### src/rtl/nec_repeat_timer.sv
// Repeat-code window: loadable down-counter, open while non-zero.
// Latency: load takes effect the cycle after load_i; open_o is registered.
// Backpressure: none.
// Ports: clkin/rst (sync, active high), load_i (reload to WINDOW), open_o.
module nec_repeat_timer #(
    parameter int unsigned WINDOW = 32'd2200000
) (
    input  logic clkin,
    input  logic rst,
    input  logic load_i,
    output logic open_o
);
    localparam int CNT_W = (WINDOW > 0) ? $clog2(WINDOW + 1) : 1;

    logic [CNT_W-1:0] count_q;

    always_ff @(posedge clkin) begin
        if (rst) begin
            count_q <= '0;
        end else if (load_i) begin
            count_q <= CNT_W'(WINDOW);
        end else if (count_q != '0) begin
            count_q <= count_q - CNT_W'(1);
        end
    end

    assign open_o = (count_q != '0);
endmodule

### config.mk
export PLATFORM = ihp-sg13g2
export DESIGN_NAME = nec_repeat_timer
export DESIGN_NICKNAME = d
export VERILOG_FILES = /design/src/rtl/nec_repeat_timer.sv
export SDC_FILE = /design/constraint.sdc
export NUM_CORES = 1
export LEC_CHECK = 0
export ABC_CLOCK_PERIOD_IN_PS = 1200
export BUFFER_PORTS_ARGS = -buffer_cell sg13g2_buf_4
export CAP_MARGIN = 20
export CORE_MARGIN = 20
export CORE_UTILIZATION = 43
export DETAILED_ROUTE_END_ITERATION = 10
export GPL_ROUTABILITY_DRIVEN = 1
export GPL_TIMING_DRIVEN = 0
export PLACE_DENSITY = 0.63
export SLEW_MARGIN = 20
export SYNTH_ARGS = -nofsm -noshare
export SYNTH_HDL_FRONTEND = slang
export SYNTH_SLANG_ARGS = --single-unit
### constraint.sdc
create_clock -name clkin -period 1.2 [get_ports clkin]
set_input_delay 0.06 -clock clkin [delete_from_list [all_inputs] [get_ports clkin]]
set_output_delay 0.06 -clock clkin [all_outputs]
set_load 0.05 [all_outputs]
# --- After elaboration in Yosys (flattened, before gate mapping) ---
# Cells that the tools add are included.
totals:
  elab_cells: 8
  inputBits: 3
  register_bits: 22
  out_inout_bits: 1
classes:
  n_mux: 2
  n_reduce_logical: 3
  addsub: 1
ops:
  columns: ["op", "n"]
  rows:
  - ["$mux 22", 2]
  - ["$reduce_bool 22->1", 1]
  - ["$sub 22x1->22 const B", 1]
  - ["$reduce_bool 2->1", 1]
  - ["$reduce_or 2->1", 1]

# --- Depth between registers and ports, before layout ---
# Gate-level depths: netlist of the first run.
logic_depth:
  word_depth: 3
  depth_mapped: 6
  mapped_depth_nobuf: 5

# --- Worst setup path before layout of the first run ---
# Ideal clock, no wire load.
synth_path:
  path_kind: "reg-to-reg"
  from: "register count_q[2]"
  to: "register count_q[18]"
  synth_period_minus_slack_ps: 1164
  t_arrival_ps: 1043
  path_slack_ps: 36
  path_stages_with_launch: 6
  setup_time_ps: 122
  path_buffers: 0
  required_ps: 1078
  cell_sequence: "dfrbpq_1 > nor4_2 > and3_2 > nand3_1 > nor4_2 > mux2_1"
synth_between:
  elab_chain_len: 1
  elab_cells_between_ends: 2
  cone_classes: "1 x add/sub; 1 x reduce/logical"
synth_lines:
  columns: ["item", "line", "text"]
  rows:
  - ["from (decl)", "15", "logic [CNT_W-1:0] count_q;"]
  - ["from (signal assigned)", "21", "count_q <= CNT_W'(WINDOW);"]
  - ["from (signal assigned)", "23", "count_q <= count_q - CNT_W'(1);"]
  - ["$sub 22x1->22 / $reduce_bool 22->1 (equally long branches)", "23, 22", null]
# Several ways; a longest one is shown, not always the timed one.
# A chain may end at the register's enable or synchronous reset.

# --- Worst setup path in the final report of the first run ---
layout_path:
  from: "register count_q[3]"
  to: "register count_q[18]"
# Same word-level chain as after synthesis.

==> impl_metrics.tcl, run 1 <==
set metrics [dict create \
    cts_made_buffers 5 \
    critPathMaxFanout 4 \
    cp.buffers_inverters 1 \
    grt_overflow 0 \
    crit_family "simple AND/OR/NAND/NOR gates" \
    ir_worst_vdd_mv 3.33 \
    synth_common_cells "dfrbpq_1 (22), nor2_1 (17), a21oi_1 (16)" \
    dpl_cell_area_um2 2330 \
    drv_fanout 0 \
    fin_area_um2 2700 \
    worst_pin_slew_ps 237 \
    avgSynthCellArea_um2 16.5 \
    dr_total_vias 1044 \
    fin_skew_ps 3.33 \
    via_per_inst 5.49 \
    drt-total-wl_mm 3.64 \
    metal3_length_mm 1.48 \
    taps 0 \
    drc 0 \
    htree_num_levels 2 \
    yosys.area.top_type "dfrbpq_1" \
    cts.hold.buffers_added 0 \
    setup.worst_path.start_class "flip-flop" \
    max_cap_viol_count 0 \
    drt_iter0_drc 40 \
    syn-cell-area_um2 2130 \
    hold-worst-slack_ps 35.4 \
    power_density_nw_per_um2 611 \
    synthTopCellsByArea "dfrbpq_1 (51%), a21oi_1 (6.8%), nor2_1 (5.8%)" \
    clk_latency_ps 190 \
    antenna_cells 0 \
    cp_slowest_cell "dfrbpq_2" \
    leakage_nw 123 \
    grt_pass1_vias 1029 \
    nets 193 \
    worst_setup_path_end_kind "flip-flop" \
    wl_metal2_mm 2.00 \
    period_needed_ps 1160 \
    drive_gt1_share_pct 18.9 \
    rsz0062_at_grt "true" \
    largest_reg_flops 22 \
    die-area_um2 12200 \
    initial_core_util_pct 47.3 \
    relSlewSlack_pct 90.6 \
    hold_class "primary input to flip-flop" \
    yosysUniqueCellTypes 28 \
    rows 17 \
    cts.sinks 22 \
    io_pins 4 \
    clock_path_buffers 2 \
    synthToLayoutAreaGrowth_pct 26.7 \
    ys_seq_elements 22 \
    worst_path_largest_cell_delay_ps 190 \
    drt-pass1-iter-count 4 \
    dp_hpwl_mm 2.34 \
    die_y_um 110 \
    gr-usage-all-layers_pct 4.23 \
    finalHoldViolations 0 \
    fin_crit_sh_pct 96.9 \
    fmax_mhz 860 \
    crit_type "flip-flop to flip-flop" \
    setup_viol 0 \
    coreArea_um2 4500 \
    top_regs "count_q (22)" \
    fill_cells 254 \
    cp_common_cell "nor4_2" \
    crit_arrival_ps 1240 \
    synth_cells 129 \
    die_x_um 110 \
    yosysTopAreaCellShare_pct 50.6 \
    grt_max_degree 9 \
    grt_pass1_wl_mm 5.80 \
    top_layer_used "Metal5" \
    dr_wl_metal4_um 129 \
    drv_slew 0 \
    routedWlPerCell_um 19.2 \
    crit_required_ps 1280 \
    ys_seq_area_share_pct 50.6 \
    ant_nets 0 \
    root_buffer "buf_4" \
    status "finished, final reports clean" \
    clkTransAtPathRegs_ps 40 \
    top_register "count_q" \
    cts_tree "done" \
    yosys_warnings 1 \
    antenna_found_initial 0 \
    synth.most_common_cell "dfrbpq_1" \
    portBuffers 2 \
    cp_cell_sequence "nor4_2, buf_1, and3_2, nand3_1, nor4_2, mux2_1" \
    gp_congestion 0.453 \
    synthFlopType "dfrbpq_1" \
]
through the flow:
stage | setup slack (ps) | std cells | power [W] | util (%) | TNS, ps
floorplan | 35.6 | 150 | 0.00122 | - | 0
global placement | -104 | 152 | 0.00126 | 51.3 | -272
detailed placement | -208 | 155 | 0.00127 | 51.8 | -1400
CTS | -6.54 | 183 | 0.00164 | 58.3 | -6.54
global route | -59.7 | 190 | 0.00173 | 59.9 | -282
finish | 37.1 | 190 | 0.00165 | 59.9 | 0
layout by cell type, fill, tap and decap left out, drive strengths merged, types with 2 or more instances in the layout:
cell | synthesis | layout
a21oi | 16 | 16
xor2 | 2 | 2
dfrbpq | 22 | 22
nand3b | 2 | 2
nor2 | 17 | 17
nor2b | 4 | 4
inv | 4 | 6
mux2 | 3 | 3
tiehi | 1 | 22
buf | 4 | 42
nand2 | 9 | 9
nand2b | 4 | 4
nor3 | 13 | 13
o21ai | 9 | 9
or2 | 2 | 2
nand3 | 4 | 4
nor4 | 5 | 5
layout make-up:
class                      count  area (µm²)  area share [%]
clock inverter                 2        10.9           0.404
multi-input combinational     98        1040            38.4
tie                           22         160            5.92
buffer                         4        30.8            1.14
clock buffer                   5        72.6            2.69
timing repair buffer          33         274            10.2
sequential                    22        1090            40.4
inverter                       4        21.8           0.808
worst paths after layout:
kind,start,to,slack [ps],depth (start not counted)
max,count_q[3],count_q[18],40,6
min,rst,count_q[6],40,2
max reg2reg,count_q[3],count_q[18],40,6
min reg2reg,count_q[10],count_q[10],320,2
worst register-to-register path, stage delays in order, from the launching register on:
cell,delay [ps]
dfrbpq_2,190
nor4_2,160
buf_1,110
and3_2,150
nand3_1,120
nor4_2,130
mux2_1,190
timing repair:
action | 4_1_cts | 5_1_grt
setup endpoints to repair | 14 | 17
pin swaps | 12 | 15
gates resized for setup | 10 | 10
setup buffers | 21 | 10
power breakdown:
| group | internal [W] | switching [W] | total [W] |
|---|---|---|---|
| Combinational | 0.000118 | 0.000138 | 0.000256 |
| Sequential | 0.00105 | 0.0000299 | 0.00108 |
| Clock | 0.000158 | 0.000157 | 0.000315 |
| Total | 0.00132 | 0.000325 | 0.00165 |
routing by layer:
metal | vias to the layer above | global-route usage (%)
Metal1 | 570 | -
Metal2 | 446 | 10.5
Metal3 | 24 | 6.85
Metal4 | 4 | 0
Metal5 | - | 0
kinds of logic after synthesis:
| group | Yosys count | synth area share (%) |
|---|---|---|
| AND/OR/NAND/NOR | 66 | 30.7 |
| AO/OA/AOI/OAI | 27 | 11.9 |
| flip-flops | 22 | 50.6 |
| buffers and inverters | 8 | 2.47 |
| multiplexers | 3 | 2.56 |
| XOR/XNOR | 2 | 1.36 |
| other | 1 | 0.341 |
Note: power is estimated with default switching activity, not from simulation.
==> run 2: changes to the inputs <==
ABC_AREA = 1   (was unset)
==> run 2 against run 1 <==
The flow now finishes with violations (setup timing). Critical path depth grew 5. Total power fell by 5.5%. Via count is 4.4% lower. Routed wire length is 0.93% lower. Critical path type unchanged. Highest routed layer is now Metal4.
==> impl_metrics.tcl, run 2 <==
set metrics [dict create \
    status "finished with violations" \
    violations "setup timing" \
    fin_skew_ps 7.67 \
    ant_nets 0 \
    fin_ws_ps -71.7 \
    synth_common_cells "nand2_1 (26), dfrbpq_1 (22), nor2_1 (15)" \
    critPathMaxFanout 5 \
    leakage_nw 117 \
    yosys.area.top_type "dfrbpq_1" \
    crit_required_ps 1270 \
    dpl_cell_area_um2 2240 \
    top_register "count_q" \
    rsz0062_at_grt "true" \
    dr_total_vias 998 \
    period_needed_ps 1270 \
    worst_pin_slew_ps 199 \
    synth.most_common_cell "nand2_1" \
    clkTransAtPathRegs_ps 70 \
    holdPathStages 3 \
    r2r-end "count_q[12]" \
    setup.worst_path.start_class "flip-flop" \
    grt_pass1_wl_mm 5.54 \
    r2r_setup_slack_ps -70 \
    cts.sinks 22 \
    coreArea_um2 4380 \
    fin_setup_tns_ps -378 \
    worstReg2RegStart "count_q[2]" \
    drt-total-wl_mm 3.61 \
    taps 0 \
    portBuffers 3 \
    power_w 0.00156 \
    worst_setup_path_end_kind "flip-flop" \
    metal3_length_mm 1.58 \
    routedWlPerCell_um 18.5 \
    yosysTopAreaCellShare_pct 53.0 \
    gr-usage-all-layers_pct 4.19 \
    synthFlopType "dfrbpq_1" \
    cts_tree "done" \
    grt_overflow 0 \
    drv_slew 0 \
    r2r_cells 11 \
    die_y_um 109 \
    cts_made_buffers 5 \
    max_cap_viol_count 0 \
    finalHoldViolations 0 \
    ir_worst_vdd_mv 4.09 \
    yosys_warnings 1 \
    drive_gt1_share_pct 20.5 \
    ys_seq_area_share_pct 53.0 \
    fmax_mhz 786 \
    grt_pass1_vias 977 \
    synthTopCellsByArea "dfrbpq_1 (53%), nand2_1 (9.3%), nor2_1 (5.4%)" \
    die_x_um 109 \
    avgSynthCellArea_um2 15.3 \
    syn-cell-area_um2 2030 \
    htree_num_levels 2 \
    hold_path_startpoint "load_i" \
    critPathLaunch "count_q[2]" \
    dpl.cell_count 159 \
    multi_input_area_um2 875 \
    fin_area_um2 2730 \
    antenna_cells 0 \
    clk_latency_ps 200 \
    synth_cells 133 \
    via_per_inst 5.12 \
    final_cell_mix "nand2_1 (24), buf_1 (23), tiehi (22)" \
    relSlewSlack_pct 92.1 \
    rows 17 \
    fill_cells 234 \
    clock_path_buffers 2 \
    io_pins 4 \
    yosysUniqueCellTypes 21 \
    drc 0 \
    largest_reg_flops 22 \
    synthToLayoutAreaGrowth_pct 34.4 \
    fin_crit_sh_pct 106 \
    root_buffer "buf_2" \
    die-area_um2 11800 \
    wl_metal2_mm 1.99 \
    dr_wl_metal4_um 43 \
    setup_viol 10 \
    hold_end "count_q[15]" \
    drv_fanout 0 \
    fin_cells 195 \
    drt-pass1-iter-count 4 \
    hold_class "primary input to flip-flop" \
    nets 198 \
    drt_iter0_drc 43 \
    seq_area_um2 1090 \
    crit_arrival_ps 1340 \
    dp_hpwl_mm 2.17 \
    gp_congestion 0.468 \
    place_ws_ps -359 \
    crit_type "flip-flop to flip-flop" \
    initial_core_util_pct 46.4 \
    final_common_cell "nand2_1" \
    antenna_found_initial 0 \
    ys_seq_elements 22 \
    power_density_nw_per_um2 571 \
    top_regs "count_q (22)" \
    grt_max_degree 9 \
]
-- run 2: repair_timing --
item                       CTS  global route
hold endpoints to repair     0             2
setup endpoints to repair   23            23
gates resized for setup     16            18
setup buffers               26             8
pin swaps                    5             8
hold buffers                 0             3
-- run 2: layout make-up --
| type | instances | area share (%) |
|---|---|---|
| repair buffers | 34 | 15.1 |
| multi-input cells | 92 | 32.0 |
| clock buffers | 5 | 1.66 |
| plain buffers | 3 | 1.66 |
| flip-flops and latches | 22 | 39.7 |
| tie cells | 22 | 5.85 |
| inverters | 15 | 3.52 |
| clock inverters | 2 | 0.399 |
-- run 2: per-stage QoR --
stage          hold WS [ps]  util, %
2_1_floorplan           113        -
3_3_place_gp            224     50.9
3_5_place_dp            228     51.2
4_1_cts                9.39     58.8
5_1_grt                54.2     62.3
6_report               57.4     62.3
-- run 2: how the worst max path moves through the flow --
stage,end,depth (start not counted)
after global placement,count_q[6],10
after detailed placement,count_q[6],11
after floorplan,count_q[10],10
after CTS,open_o,10
final,count_q[12],11
after global routing,open_o,8
-- run 2: kinds of logic (layout without fill, tap and decap cells) --
logic type	after synthesis	count (layout)	share of synthesized area, %
flip-flops	22	22	53.0
other	1	22	0.357
AND/OR/NAND/NOR	70	70	28.6
XOR/XNOR	7	7	5.00
buffers and inverters	18	59	6.34
AO/OA/AOI/OAI	15	15	6.70
-- run 2: critical path, stage by stage (launching register included) --
cell	delay, ps
dfrbpq_2	210
nor2_2	70
nand2_2	60
nor2_2	90
nand2_2	80
buf_1	80
buf_4	90
nor2_2	80
nand3_1	170
nand2_1	70
nand2_1	60
a21oi_1	70
-- run 2: per-layer routing --
metal | vias up | GRT usage (%) | part of all wire, %
Metal5 | - | 0 | 0
Metal4 | 0 | 0 | 1.2
Metal3 | 12 | 6.45 | 44
Metal2 | 441 | 10.9 | 55
Metal1 | 545 | - | -
-- run 2: power by group --
part           switching (W)  internal [W]  total (W)
clock network       0.000151     0.0000883   0.000240
registers          0.0000183       0.00104    0.00106
logic               0.000140      0.000118   0.000258
==> run 3: changes to the inputs <==
BUFFER_PORTS_ARGS = unset   (was -buffer_cell sg13g2_buf_4)
DONT_BUFFER_PORTS = 1   (was unset)
PLACE_DENSITY = 0.62   (was 0.63)
==> run 3 against run 2 <==
The run still ends with setup timing unresolved. Global-route usage about the same. Sequential cell count unchanged. Core utilization down 3.1 points. Hold slack worse by 33 ps. Routed wire length up 0.89%. Clock-buffer cell count unchanged. Via count down 0.50%. First-iteration DRC count up 2.3%. Register-to-register slack better by 20 ps. Final cell count down 6.2%. Critical path depth down 1. Total power down 0.80%. Largest cell class unchanged. Highest routed layer unchanged.
==> impl_metrics.tcl, run 3 (synthesized netlist as in run 2, its figures left out) <==
set metrics [dict create \
    status "finished with violations" \
    violations "setup timing" \
    relSlewSlack_pct 89.9 \
    crit_required_ps 1290 \
    largest_reg_flops 22 \
    metal3_length_mm 1.49 \
    crit_type "flip-flop to flip-flop" \
    io_pins 4 \
    fill_cells 248 \
    power_w 0.00155 \
    fin_crit_sh_pct 105 \
    drv_fanout 0 \
    hold-worst-slack_ps 24.7 \
    wl_metal2_mm 2.08 \
    clkTransAtPathRegs_ps 70 \
    gr-usage-all-layers_pct 4.23 \
    dp_hpwl_mm 2.32 \
    top_register "count_q" \
    worstReg2RegStart "count_q[11]" \
    cts.sinks 22 \
    drc 0 \
    grt_overflow 0 \
    clk_latency_ps 200 \
    drive_gt1_share_pct 21.3 \
    taps 0 \
    clock_path_buffers 2 \
    finalHoldViolations 0 \
    max_cap_viol_count 0 \
    multi_input_area_um2 878 \
    drv_slew 0 \
    grt_max_degree 9 \
    seq_area_um2 1090 \
    via_per_inst 5.43 \
    critPathMaxFanout 3 \
    drt-total-wl_mm 3.64 \
    gp_congestion 0.464 \
    top_layer_used "Metal4" \
    cts_made_buffers 5 \
    setup.worst_path.start_class "flip-flop" \
    dr_total_vias 993 \
    hold_path_startpoint "rst" \
    drt_iter0_drc 44 \
    initial_core_util_pct 46.4 \
    routedWlPerCell_um 19.9 \
    fin_ws_ps -55.8 \
    synthToLayoutAreaGrowth_pct 27.7 \
    rsz0062_at_grt "true" \
    r2r-end "count_q[3]" \
    ir_worst_vdd_mv 6.12 \
    drt-pass1-iter-count 4 \
    root_buffer "buf_2" \
    nets 186 \
    top_regs "count_q (22)" \
    antenna_cells 0 \
    period_needed_ps 1260 \
    grt_pass1_wl_mm 5.48 \
    hold_class "primary input to flip-flop" \
    r2r_setup_slack_ps -60 \
    power_density_nw_per_um2 596 \
    r2r_cells 10 \
    dr_wl_metal4_um 71 \
    die-area_um2 11800 \
    fin_skew_ps 6.47 \
    cts_tree "done" \
    worst_pin_slew_ps 253 \
    holdPathStages 3 \
    crit_arrival_ps 1340 \
    htree_num_levels 2 \
    ant_nets 0 \
    antenna_found_initial 0 \
    rows 17 \
    setup_viol 6 \
    die_x_um 109 \
    portBuffers 0 \
    coreArea_um2 4380 \
    hold_end "count_q[19]" \
    final_cell_mix "nand2_1 (22), tiehi (22), dfrbpq_1 (17)" \
    fmax_mhz 796 \
    worst_setup_path_end_kind "flip-flop" \
    die_y_um 109 \
    leakage_nw 123 \
    grt_pass1_vias 919 \
]
==> run 3: stage by stage <==
stage	cell area, µm²	std cells	setup WS (ps)	setup TNS, ps	util (%)
2_1_floorplan	2180	154	25.3	0	-
3_3_place_gp	2180	154	-187	-2860	49.9
3_5_place_dp	2200	156	-530	-5610	50.2
4_1_cts	2430	176	-58.6	-90.7	55.6
5_1_grt	2590	183	-149	-1700	59.2
6_report	2590	183	-55.8	-189	59.2
==> run 3: critical path, cell delays in order (launching register included) <==
cell      delay [ps]
dfrbpq_1         210
nor3_2           130
nand3_1          140
nor2_2           110
nand4_1          110
buf_4            110
buf_8             70
buf_1             80
buf_8             80
nand2_1           30
a21oi_1           50
==> run 3: cell type report <==
class	instances	area share, %
inverters	15	3.71
clock buffers	5	1.75
clock inverters	2	0.420
tie cells	22	6.15
plain buffers	3	1.75
repair buffers	22	10.5
multi-input cells	92	33.8
flip-flops and latches	22	41.9
==> run 3: how the worst max path moves through the flow <==
stage                     slack (ps)         from          end  cells after the start
after floorplan                   30   count_q[0]  count_q[10]                     10
after global placement          -190   count_q[0]   count_q[6]                     10
after detailed placement        -530   count_q[0]   count_q[6]                     11
after CTS                        -60   count_q[1]       open_o                      9
after global routing            -150   count_q[1]  count_q[10]                     12
final                            -60  count_q[11]   count_q[3]                     10
==> run 3: what timing repair did <==
item,CTS,global route
setup endpoints to repair,23,23
hold buffers,2,0
setup buffers,12,7
resized for setup,12,23
pin swaps,5,7
hold endpoints to repair,7,0
==> run 3: report_power, final <==
| part | switching (W) | internal, W |
|---|---|---|
| logic | 0.000137 | 0.000101 |
| registers | 0.0000205 | 0.00104 |
| clock network | 0.000156 | 0.0000884 |
==> run 3: metal layers <==
metal | vias to the layer above | track usage (%)
Metal1 | 521 | -
Metal2 | 454 | 10.7
Metal3 | 18 | 6.69
Metal4 | 0 | 0
Metal5 | - | 0
